## src/rtl/seq_divider_16by8_pkg.sv

```systemverilog
// div_pkg: shared state encoding and width constants for the sequential divider.
package div_pkg;
  localparam int DIV_N = 8;
  localparam logic [DIV_N-1:0] DIV_ERR_Q = '1;
  typedef enum logic [1:0] {IDLE, CALC, DONE} div_state_t;
endpackage

```

## src/rtl/seq_divider_16by8_if.sv

```systemverilog
// seq_divider_16by8_if: operand/result handshake bundle between divider and its client.
interface seq_divider_16by8_if
  import div_pkg::*;
#(parameter int N = DIV_N);
  logic in_valid, in_ready, out_valid, out_ready, div_by_zero, overflow;
  logic [2*N-1:0] dividend;
  logic [N-1:0] divisor, quotient, remainder;
  modport master (
    output in_valid, dividend, divisor, out_ready,
    input  in_ready, out_valid, quotient, remainder, div_by_zero, overflow
  );
  modport slave (
    input  in_valid, dividend, divisor, out_ready,
    output in_ready, out_valid, quotient, remainder, div_by_zero, overflow
  );
endinterface

```

## src/rtl/seq_divider_16by8_div_step.sv

```systemverilog
// div_step: one restoring-division iteration (trial subtract and select).
module div_step #(parameter int N = 8) (
  input  logic [N:0]   i_t,
  input  logic [N-1:0] i_d,
  output logic [N-1:0] o_r,
  output logic         o_bit
);
  logic [N+1:0] w_diff;
  assign w_diff = {1'b0, i_t} - {2'b00, i_d};
  // R < D is invariant, so a non-negative difference always fits in N bits
  assign o_bit = ~|w_diff[N+1:N];
  assign o_r = o_bit ? w_diff[N-1:0] : i_t[N-1:0];
endmodule

```

## src/rtl/seq_divider_16by8.sv

```systemverilog
// seq_divider_16by8: 2N/N restoring divider, one quotient bit per cycle behind valid/ready.
module seq_divider_16by8
  import div_pkg::*;
#(parameter int N = DIV_N) (
  input logic clk,
  input logic rst_n,
  seq_divider_16by8_if.slave bus
);
  localparam int CW = $clog2(N);
  div_state_t r_state, w_next;
  logic [N-1:0] r_r, r_q, r_d, r_quot, r_rem, w_r;
  logic [CW-1:0] r_cnt;
  logic r_dbz, r_ovf, w_bit, w_acc, w_zero, w_ovf, w_last;
  assign w_acc = bus.in_valid && r_state == IDLE;
  assign w_zero = bus.divisor == '0;
  assign w_ovf = !w_zero && bus.dividend[2*N-1:N] >= bus.divisor;
  assign w_last = r_cnt == CW'(N-1);
  div_step #(.N(N)) u_step (
    .i_t  ({r_r, r_q[N-1]}),
    .i_d  (r_d),
    .o_r  (w_r),
    .o_bit(w_bit)
  );
  always_ff @(posedge clk)
    r_state <= !rst_n ? IDLE : w_next;
  always_comb begin
    w_next = r_state;
    if (r_state == IDLE && bus.in_valid) w_next = (w_zero || w_ovf) ? DONE : CALC;
    else if (r_state == CALC && w_last) w_next = DONE;
    else if (r_state == DONE && bus.out_ready) w_next = IDLE;
  end
  always_ff @(posedge clk) begin
    if (!rst_n) begin
      r_r <= '0;
      r_q <= '0;
      r_d <= '0;
      r_cnt <= '0;
      r_quot <= '0;
      r_rem <= '0;
      r_dbz <= 1'b0;
      r_ovf <= 1'b0;
    end else if (w_acc) begin
      r_r <= bus.dividend[2*N-1:N];
      r_q <= bus.dividend[N-1:0];
      r_d <= bus.divisor;
      r_cnt <= '0;
      r_dbz <= w_zero;
      r_ovf <= w_ovf;
      if (w_zero || w_ovf) begin
        r_quot <= '1;
        r_rem <= '0;
      end
    end else if (r_state == CALC) begin
      r_r <= w_r;
      r_q <= {r_q[N-2:0], w_bit};
      r_cnt <= r_cnt + 1'b1;
      if (w_last) begin
        r_quot <= {r_q[N-2:0], w_bit};
        r_rem <= w_r;
      end
    end
  end
  assign bus.in_ready = r_state == IDLE;
  assign bus.out_valid = r_state == DONE;
  assign bus.quotient = r_quot;
  assign bus.remainder = r_rem;
  assign bus.div_by_zero = r_dbz;
  assign bus.overflow = r_ovf;
endmodule

```

## src/flat_wrapper.sv

```systemverilog
// flat-port wrapper written by rule: the top's interface ports become plain ports
module seq_divider_16by8_flat import div_pkg::*;
#(parameter int N = DIV_N)
  (clk, rst_n, bus_in_valid, bus_dividend, bus_divisor, bus_out_ready, bus_in_ready, bus_out_valid, bus_quotient, bus_remainder, bus_div_by_zero, bus_overflow);
  seq_divider_16by8_if #(.N(N)) bus_i ();
  input logic clk;
  input logic rst_n;
  input wire logic [$bits(bus_i.in_valid)-1:0] bus_in_valid;
  input wire logic [$bits(bus_i.dividend)-1:0] bus_dividend;
  input wire logic [$bits(bus_i.divisor)-1:0] bus_divisor;
  input wire logic [$bits(bus_i.out_ready)-1:0] bus_out_ready;
  output wire logic [$bits(bus_i.in_ready)-1:0] bus_in_ready;
  output wire logic [$bits(bus_i.out_valid)-1:0] bus_out_valid;
  output wire logic [$bits(bus_i.quotient)-1:0] bus_quotient;
  output wire logic [$bits(bus_i.remainder)-1:0] bus_remainder;
  output wire logic [$bits(bus_i.div_by_zero)-1:0] bus_div_by_zero;
  output wire logic [$bits(bus_i.overflow)-1:0] bus_overflow;
  assign bus_i.in_valid = bus_in_valid;
  assign bus_i.dividend = bus_dividend;
  assign bus_i.divisor = bus_divisor;
  assign bus_i.out_ready = bus_out_ready;
  assign bus_in_ready = bus_i.in_ready;
  assign bus_out_valid = bus_i.out_valid;
  assign bus_quotient = bus_i.quotient;
  assign bus_remainder = bus_i.remainder;
  assign bus_div_by_zero = bus_i.div_by_zero;
  assign bus_overflow = bus_i.overflow;
  seq_divider_16by8 #(.N(N)) u_core (.clk(clk), .rst_n(rst_n), .bus(bus_i));
endmodule
```

## config.mk

```make
export PLATFORM = asap7
export DESIGN_NAME = seq_divider_16by8_flat
export DESIGN_NICKNAME = d
export VERILOG_FILES = /design/src/rtl/seq_divider_16by8_pkg.sv /design/src/rtl/seq_divider_16by8_if.sv /design/src/rtl/seq_divider_16by8_div_step.sv /design/src/rtl/seq_divider_16by8.sv /design/src/flat_wrapper.sv
export SDC_FILE = /design/constraint.sdc
export NUM_CORES = 1
export LEC_CHECK = 0
export ABC_AREA = 1
export ABC_CLOCK_PERIOD_IN_PS = 270
export BUFFER_PORTS_ARGS = -buffer_cell BUFx2_ASAP7_75t_R
export CAP_MARGIN = 20
export CORE_ASPECT_RATIO = 1.1
export CORE_MARGIN = 3
export CORE_UTILIZATION = 31
export CORNER = BC
export DETAILED_ROUTE_END_ITERATION = 7
export PLACE_DENSITY = 0.57
export SYNTH_ARGS = -nofsm -noshare
export SYNTH_HDL_FRONTEND = slang
export SYNTH_SLANG_ARGS = --single-unit
```

## constraint.sdc

```tcl
# times in ps, capacitances in fF
create_clock -name clk -period 270 [get_ports clk]
set_input_delay 13.5 -clock clk [delete_from_list [all_inputs] [get_ports clk]]
set_output_delay 13.5 -clock clk [all_outputs]
set_load 10 [all_outputs]
```

==> run_results.csv, run 1 <==
group,metric,value,unit
clock_network,clk_path_buf_depth,2,
sta,post-route-period-util,0.937,
sta,relSlewSlack,0.733,
global_routing,grt_pass1_vias,3226,
finish,drive_gt1_frac,0.349,
floorplan,die_y,18.4,microns
global_routing,grt_max_degree,25,
setup_path,endpoint_kind,"flip-flop",
logic_synthesis,synth_seq_cells,47,
clock_network,clk_pin_slew_worst_paths,21,ps
logic_synthesis,synth.top_cell.area_share,0.318,
logic_synthesis,yosys-top-cells-area,"DFFHQNx1, AOI21x1, NOR2x1",
finish,stdcell_count,541,
finish,fillers,697,
logic_synthesis,synth_comb_area_leader,"compound AO/OA/AOI/OAI gates",
global_routing,gr-total-overflow,0,
placed_design,io_buffer_count,47,
logic_synthesis,syn_area_per_cell,0.119,sq um
floorplan,coreArea,133,sq um
power_and_ir_drop,combPwrFrac,0.493,
logic_synthesis,seq_area_frac_synth,0.318,
finish,area_growth,22.7,%
setup_path,slowest_delay,45,ps
global_routing,grt_pass1_wl,1570,microns
outcome,status,"finished, final reports clean",
clock_network,clock_sinks,47,
setup_path,arrival,287,ps
setup_path,cpMaxStageDelayCell,"DFFHQNx1",
logic_synthesis,synth_flop_cell,"DFFHQNx1",
detailed_routing,vias_per_cell,5.82,
power_and_ir_drop,p_clk_frac,0.190,
clock_network,cts_tree,"done",
detailed_routing,finalWirelength,960,microns
finish,diodes,0,
logic_synthesis,synth-compound-area-share,0.329,
setup_path,critPathMaxFanout,7,
detailed_routing,ant_nets,0,
clock_network,clockRootBuffer,"BUFx4",
detailed_routing,wl_per_cell,1.77,microns
sta,fin_crit,253,ps
finish,nets,482,
logic_synthesis,synth-xor-area-share,0.0454,
placed_design,dpl.cell_count,493,
power_and_ir_drop,cellPowerDensity,21200,nW/um^2
setup_path,cp-start-kind,"flip-flop",
finish,register_area,13.7,sq um
power_and_ir_drop,p_int,658,uW
detailed_routing,initialDrtViolationCount,31,
floorplan,die_w,17.2,microns
sta,worst_pin_slew,85.5,ps
placed_design,placed_area,48.7,sq um
hold_path,hp-class,"primary input to flip-flop",
sta,setup_slack,17.1,ps
logic_synthesis,netlist_area,43.1,sq um
logic_synthesis,yosysTopAreaCell,"DFFHQNx1",
floorplan,rows,44,
setup_path,path_cells,"INVx1 -> NOR2x1 -> FAx1 -> OAI21x1 -> AOI21x1 -> NAND2x1 -> AOI21x1 -> OAI21x1 -> NOR2x1 -> OAI21x1 -> AOI21x1",
placed_design,dp_slack,19.7,ps
power_and_ir_drop,seq_power_share,0.317,
logic_synthesis,synth_simple_gate_area_frac,0.187,
clock_network,cts_setup_buffers,0,
logic_synthesis,yosys.cell_types.count,33,
logic_synthesis,yosysWarnings,1,
clock_network,cts.repair.resized,0,
sta,fmax,3950,MHz
detailed_routing,vias,3150,
sta,setup_viol,0,
sta,fin_skew,2.75,ps
power_and_ir_drop,p_sw,462,uW
logic_synthesis,yosysMostFrequentCell,"INVx1",
logic_synthesis,synthCells,362,
floorplan,io_pins,48,
detailed_routing,firstDrtPassIters,4,
floorplan,start_util,0.324,
finish,final_area,52.8,sq um
power_and_ir_drop,swShare,0.413,
job,maxCapViolations,0,
placed_design,hpwl,785,microns
power_and_ir_drop,ir_worst_vdd,5800,uV
clock_network,cts-buffers-inserted,5,
power_and_ir_drop,power.leakage,29.9,nW
sta,slew_violations,0,
sta,finalHoldViolations,0,
setup_path,crit_required,304,ps
sta,grt_setup_unrepaired,"false",
clock_network,worstSkewPairLatency,44,ps
placed_design,place.gp.congestion,0.549,
clock_network,htree_levels,2,
global_routing,grt_usage,0.0376,
sta,finalSetupTns,0,ps
detailed_routing,drc_errors,0,
logic_synthesis,async_flop_share,0,
power_and_ir_drop,finalPower,1.12,mW
logic_synthesis,synth_nets,392,
setup_path,rrSetupSlack,17,ps
floorplan,dieArea,317,sq um
setup_path,crit_type,"flip-flop to flip-flop",
logic_synthesis,synth_common_cells,"INVx1, DFFHQNx1, NOR2x1",
finish,multi_input_area,24.9,sq um
logic_synthesis,synth_fa_ha_area_frac,0.0156,
through the flow:
step / hold WS [ps] / utilization
after global placement: 32.2 / 0.366
final: 1.90 / 0.398
after CTS: 1.21 / 0.398
after detailed placement: 32.2 / 0.366
after floorplan: 18.1 / -
after global routing: 2.16 / 0.398
cells by family (layout without fill, tap and decap cells):
| logic type | after synthesis | after routing |
|---|---|---|
| AOI/OAI and AO/OA | 129 | 129 |
| and+or+nand+nor | 86 | 86 |
| buffers and inverters | 84 | 175 |
| DFF | 47 | 47 |
| adders and majority gates | 4 | 4 |
| xor gates and xnor gates | 12 | 12 |
critical path: cells and delay by family (launching register included):
kind	cells	cell delay, ps
adders and majority gates	1	25
buffers and inverters	1	16
AOI/OAI and AO/OA	6	110
DFF	1	45
and+or+nand+nor	3	43
worst paths after layout:
check                                            start                     end  cells after the start
worst max-delay path                     u_core.r_q[7]           u_core.r_r[6]                     11
worst min-delay path                     bus_out_ready       u_core.r_state[1]                      4
worst max register to register           u_core.r_q[7]           u_core.r_r[6]                     11
worst min register to register  u_core.bus.quotient[3]  u_core.bus.quotient[3]                      1
flip-flops by register name, indices dropped and copies added, names as in the netlist:
| name | cells |
|---|---|
| u_core.r_state | 2 |
| u_core.r_r | 8 |
| u_core.r_cnt | 3 |
| u_core.bus.overflow | 1 |
| u_core.bus.div_by_zero | 1 |
| u_core.r_d | 8 |
| u_core.r_q | 8 |
| u_core.bus.quotient | 8 |
| u_core.bus.remainder | 8 |
power by group through the flow:
stage | sequential (mW) | combinational, mW | clock, mW
after floorplan | 0.361 | 0.474 | 0
after global placement | 0.365 | 0.542 | 0
after detailed placement | 0.366 | 0.544 | 0
after CTS | 0.356 | 0.557 | 0.216
after global routing | 0.358 | 0.581 | 0.223
final | 0.355 | 0.552 | 0.213
cell usage in the layout (no fill, tap or decap), types with 8 or more instances in the layout:
cell / count
NAND2x1: 17
OA21x2: 15
BUFx3: 10
DFFHQNx1: 47
AND2x2: 10
AOI22x1: 8
INVx1: 64
AO21x1: 35
NOR2x1: 43
OAI21x1: 24
AOI21x1: 42
BUFx2: 88
final cells by class:
cell class	instances	share of cell area
inverter	70	0.0610
multi-input combinational	231	0.471
sequential	47	0.259
tap	88	0.0486
timing repair buffer	97	0.137
clock buffer	8	0.0237
layer usage:
| layer | wire length, microns | track usage |
|---|---|---|
| M2 | 406 | 0.0836 |
| M4 | 72 | 0.0132 |
| M6 | 0 | 0 |
| M3 | 423 | 0.0685 |
| M5 | 57 | 0.0181 |
| M7 | 0 | 0 |
repair_timing:
action,in CTS,in global routing
hold buffers,40,0
setup endpoints to repair,0,0
endpoints found under the hold margin,27,0
(Power assumes the default switching activity.)
==> run 2, diff against run 1 <==
- CORE_UTILIZATION: 31 -> 58
- PLACE_DENSITY: 0.57 -> 0.89
- TNS_END_PERCENT: default -> 1
==> run 2 against run 1 <==
Against the previous run:
- die area fell by 32%
- setup slack got worse by 8.3 ps
- maximum frequency is 3.2% lower
- clock power decreased by 37%
- cell count shrank 4.3%
- clock-buffer cell count fell by 3
- combinational power rose by 3%
- via count rose by 3.1%
- total power down 5.6%
- critical path depth increased by 1
- register-to-register slack got worse by 8 ps
- clock skew is 2.0 ps higher
- critical endpoint is now u_core.r_r[5]
- largest cell class unchanged
- largest power group unchanged
==> run_results.csv, run 2 (synthesis gave the netlist of run 1 again) <==
group,metric,value,unit
clock_network,cts-buffers-inserted,5,
global_routing,gr-total-overflow,0,
clock_network,clock_sinks,47,
setup_path,cp-startpoint,"u_core.r_q[7]",
placed_design,dp_slack,7.28,ps
clock_network,clk_pin_slew_worst_paths,36,ps
sta,setup_slack,8.82,ps
setup_path,crit_top_cell,"AOI21x1",
floorplan,rows,32,
finish,nets,483,
global_routing,use_m4,0.0255,
placed_design,dpl.cell_count,469,
finish,area_growth,20.0,%
detailed_routing,vias,3249,
finish,stdcell_count,518,
finish,mostFrequentLayoutCells,"BUFx2, INVx1, DFFHQNx1",
sta,post-route-period-util,0.967,
clock_network,worstSkewPairLatency,44,ps
detailed_routing,finalWirelength,921,microns
setup_path,cp-start-kind,"flip-flop",
setup_path,arrival,292,ps
detailed_routing,ant_nets,0,
setup_path,critPathMaxFanout,3,
sta,relSlewSlack,0.724,
sta,grt_setup_unrepaired,"false",
floorplan,io_pins,48,
setup_path,path_cells,"INVx1 -> NOR2x1 -> FAx1 -> INVx1 -> FAx1 -> NAND2x1 -> AOI21x1 -> XOR2x2 -> OAI21x1 -> AOI21x1 -> NAND2x1 -> AOI21x1",
setup_path,crit_type,"flip-flop to flip-flop",
global_routing,m3_usage,0.109,
finish,fillers,368,
global_routing,grt_usage,0.0527,
floorplan,die_y,15.0,microns
finish,layout_commonest_cell,"BUFx2",
floorplan,start_util,0.611,
placed_design,place.gp.congestion,0.567,
power_and_ir_drop,power.leakage,29.4,nW
setup_path,endpoint_kind,"flip-flop",
sta,setup_viol,0,
sta,finalSetupTns,0,ps
power_and_ir_drop,cellPowerDensity,20500,nW/um^2
clock_network,htree_levels,2,
detailed_routing,vias_per_cell,6.27,
global_routing,grt_max_degree,33,
clock_network,clockRootBuffer,"BUFx2",
global_routing,grt_pass1_wl,1490,microns
global_routing,top_usage_layer,"M3",
global_routing,grt_pass1_vias,3184,
placed_design,hpwl,716,microns
detailed_routing,wl_per_cell,1.78,microns
detailed_routing,drc_errors,0,
clock_network,cts_tree,"done",
setup_path,cpMaxStageDelayCell,"DFFHQNx1",
hold_path,hold_start,"bus_dividend[14]",
detailed_routing,initialDrtViolationCount,30,
power_and_ir_drop,ir_worst_vdd,6450,uV
placed_design,io_buffer_count,47,
clock_network,clk_path_buf_depth,2,
sta,fmax,3830,MHz
sta,worst_pin_slew,88.5,ps
setup_path,crit_required,301,ps
sta,slew_violations,0,
setup_path,worstReg2RegStart,"u_core.r_q[7]",
setup_path,slowest_delay,48,ps
finish,diodes,0,
floorplan,dieArea,214,sq um
sta,timing.hold.ws,0.543,ps
detailed_routing,firstDrtPassIters,4,
sta,fin_crit,261,ps
sta,fin_skew,4.73,ps
outcome,status,"finished, final reports clean",
hold_path,hp-class,"primary input to flip-flop",
sta,finalHoldViolations,0,
floorplan,die_w,14.2,microns
floorplan,coreArea,70.5,sq um
power_and_ir_drop,finalPower,1.06,mW
job,maxCapViolations,0,
finish,drive_gt1_frac,0.350,
global_routing,m2_usage,0.106,
[run 2: changes by cell type in the layout (fill, tap and decap cells not counted), sizes merged]
cell | previous run | this run
BUF | 105 | 103
INV | 70 | 73
[run 2: routing by layer]
metal	vias up	routed length (microns)
M1	1332	-
M2	1709	310
M3	179	458
M4	29	115
M5	0	37
M6	0	0
M7	-	0
[run 2: power breakdown]
| part | internal, mW | switching [mW] | total [mW] |
|---|---|---|---|
| Combinational | 0.225 | 0.343 | 0.568 |
| Clock | 0.0352 | 0.0987 | 0.134 |
| Sequential | 0.321 | 0.0348 | 0.356 |
| Total | 0.581 | 0.476 | 1.06 |
[run 2: path summary, 6_finish.rpt]
kind         cells past startpoint                      to  slack (ps)
max                             12           u_core.r_r[5]           9
max reg2reg                     12           u_core.r_r[5]           9
min reg2reg                      1  u_core.bus.quotient[4]          37
min                              4           u_core.r_r[6]         0.5
[run 2: final cells by class]
class | instances | area, sq um | share of cell area
Clock inverter | 3 | 0.292 | 0.00564
Timing Repair Buffer | 98 | 7.38 | 0.143
Sequential cell | 47 | 13.7 | 0.265
Clock buffer | 5 | 0.365 | 0.00705
Multi-Input combinational cell | 231 | 24.9 | 0.481
Inverter | 70 | 3.22 | 0.0623
Tap cell | 64 | 1.87 | 0.0361
[run 2: through the flow]
step	util	area, sq um
final	0.734	51.7
after global routing	0.734	51.7
after CTS	0.731	51.5
after detailed placement	0.681	48.0
after global placement	0.681	48.0
after floorplan	-	43.1
[run 2: critical path: cells and delay by family, from the launching register on]
family	cells	cell delay, ps
adders and majority gates	2	54
AOI/OAI and AO/OA	4	48
DFF	1	48
and+or+nand+nor	3	35
buffers and inverters	2	32
xor gates and xnor gates	1	28
[run 2: timing repair]
item / CTS / global route
hold buffers: 39 / 0
setup buffers: 0 / 2
gates resized for setup: 0 / 0
hold endpoints to repair: 27 / 0
endpoints found under the setup margin: 0 / 4
==> run 3, diff against run 2 <==
- ABC_CLOCK_PERIOD_IN_PS: 270 -> 280
- clock period: 270 -> 280 ps (I/O delays scaled with it)
==> run 3 against run 2 <==
Against the previous run:
- die area did not move
- utilization fell by 0.37 points
- routed wire length rose by 1.7%
- setup slack improved by 8.6 ps
- first-iteration DRC count rose by 3.3%
- maximum frequency fell by 0.54%
- clock-buffer cell count did not move
- total power fell by 4.4%
- highest routed layer unchanged
==> run_results.csv, run 3 (synthesis gave the netlist of run 1 again) <==
group,metric,value,unit
detailed_routing,finalWirelength,937,microns
floorplan,io_pins,48,
power_and_ir_drop,ir_worst_vdd,5380,uV
sta,fin_crit,263,ps
sta,finalSetupTns,0,ps
hold_path,min_path_cells,4,
sta,slew_violations,0,
placed_design,placed_area,47.9,sq um
finish,area_growth,19.4,%
detailed_routing,initialDrtViolationCount,31,
setup_path,reg2reg_to,"u_core.bus.remainder[6]",
finish,mostFrequentLayoutCells,"BUFx2, INVx1, DFFHQNx1",
detailed_routing,wl_per_cell,1.82,microns
setup_path,crit_required,312,ps
detailed_routing,ant_nets,0,
placed_design,dpl.cell_count,468,
setup_path,cp-startpoint,"u_core.r_q[7]",
power_and_ir_drop,cellPowerDensity,19600,nW/um^2
floorplan,die_y,15.0,microns
clock_network,htree_levels,2,
setup_path,rrSetupSlack,17,ps
sta,worst_pin_slew,91.2,ps
global_routing,grt_usage,0.0534,
outcome,status,"finished, final reports clean",
job,maxCapViolations,0,
global_routing,grt_max_degree,22,
floorplan,dieArea,214,sq um
global_routing,gr-total-overflow,0,
setup_path,crit_type,"flip-flop to flip-flop",
detailed_routing,firstDrtPassIters,4,
finish,drive_gt1_frac,0.346,
setup_path,r2r_cells,11,
clock_network,cts_tree,"done",
hold_path,hold_start,"bus_dividend[11]",
finish,final_area,51.4,sq um
finish,diodes,0,
detailed_routing,vias_per_cell,6.27,
hold_path,hp-class,"primary input to flip-flop",
detailed_routing,wl_m2,324,microns
finish,stdcell_count,515,
detailed_routing,vias,3228,
floorplan,rows,32,
sta,grt_setup_unrepaired,"false",
setup_path,arrival,295,ps
detailed_routing,m4WireLength,107,microns
detailed_routing,drc_errors,0,
floorplan,start_util,0.611,
finish,nets,480,
clock_network,clk_path_buf_depth,2,
clock_network,cts-buffers-inserted,5,
sta,post-route-period-util,0.938,
global_routing,grt_pass1_wl,1500,microns
sta,finalHoldViolations,0,
global_routing,grt_pass1_vias,3161,
setup_path,worstReg2RegStart,"u_core.r_q[7]",
hold_path,holdPathEnd,"u_core.r_r[3]",
finish,layout_commonest_cell,"BUFx2",
power_and_ir_drop,finalPower,1.01,mW
power_and_ir_drop,power.leakage,29.2,nW
detailed_routing,m3_length,467,microns
clock_network,clockRootBuffer,"BUFx2",
sta,relSlewSlack,0.715,
setup_path,cp-start-kind,"flip-flop",
sta,timing.hold.ws,1.05,ps
placed_design,place.gp.congestion,0.544,
floorplan,coreArea,70.5,sq um
sta,fin_skew,4.96,ps
clock_network,clock_sinks,47,
finish,fillers,368,
sta,fmax,3810,MHz
clock_network,clk_pin_slew_worst_paths,36,ps
clock_network,worstSkewPairLatency,44,ps
floorplan,die_w,14.2,microns
sta,setup_viol,0,
setup_path,endpoint_kind,"flip-flop",
placed_design,io_buffer_count,47,
placed_design,hpwl,748,microns
setup_path,critPathMaxFanout,7,
## run 3: cell types whose count changed in the layout (fill, tap and decap cells not counted)
cell / previous run / this run
BUFx3: 11 / 8
## run 3: worst max path at each step
stage,end,slack [ps]
detailed placement,u_core.bus.remainder[6],25
floorplan,u_core.r_r[7],34
finish,u_core.bus.remainder[6],17
global route,u_core.bus.remainder[6],4
global placement,u_core.r_r[6],29
CTS,u_core.bus.remainder[6],19
## run 3: cell type report
cell class	count	area, sq um	share of cell area
multi-input cells	231	24.9	0.484
flip-flops and latches	47	13.7	0.266
repair buffers	95	7.12	0.138
inverters	70	3.22	0.0626
well taps	64	1.87	0.0363
clock buffers	5	0.365	0.00709
clock inverters	3	0.292	0.00567
## run 3: per-layer routing
layer  vias to the layer above  track usage  part of all wire
M3                         165        0.110              0.50
M2                        1705        0.106              0.35
M5                           0       0.0167             0.042
M4                          32       0.0257              0.11
M7                           -            0                 0
M1                        1326            -                 -
M6                           0            0                 0
## run 3: repair_timing
item	4_1_cts	5_1_grt
hold endpoints to repair	28	2
gates resized for setup	0	0
hold buffers	37	2
setup buffers	0	0
## run 3: metrics by stage
stage                     setup WS, ps  utilization
after CTS                         19.4        0.728
final                             17.4        0.730
after detailed placement          24.6        0.680
after floorplan                   33.8            -
after global placement            29.3        0.680
after global routing              4.23        0.730
## run 3: critical path, stage by stage, from the launching register on
cell and delay (ps):
DFFHQNx1 48, INVx1 17, NOR2x1 13, FAx1 26, OAI21x1 15, AOI21x1 22
NAND2x1 14, AOI21x1 33, OAI21x1 20, NOR2x1 19, NOR2x1 14, AOI21x1 10
## run 3: where the power goes
part           total [mW]  internal (mW)  switching, mW
logic               0.538          0.207          0.331
registers           0.343          0.310         0.0334
clock network       0.130         0.0341         0.0956
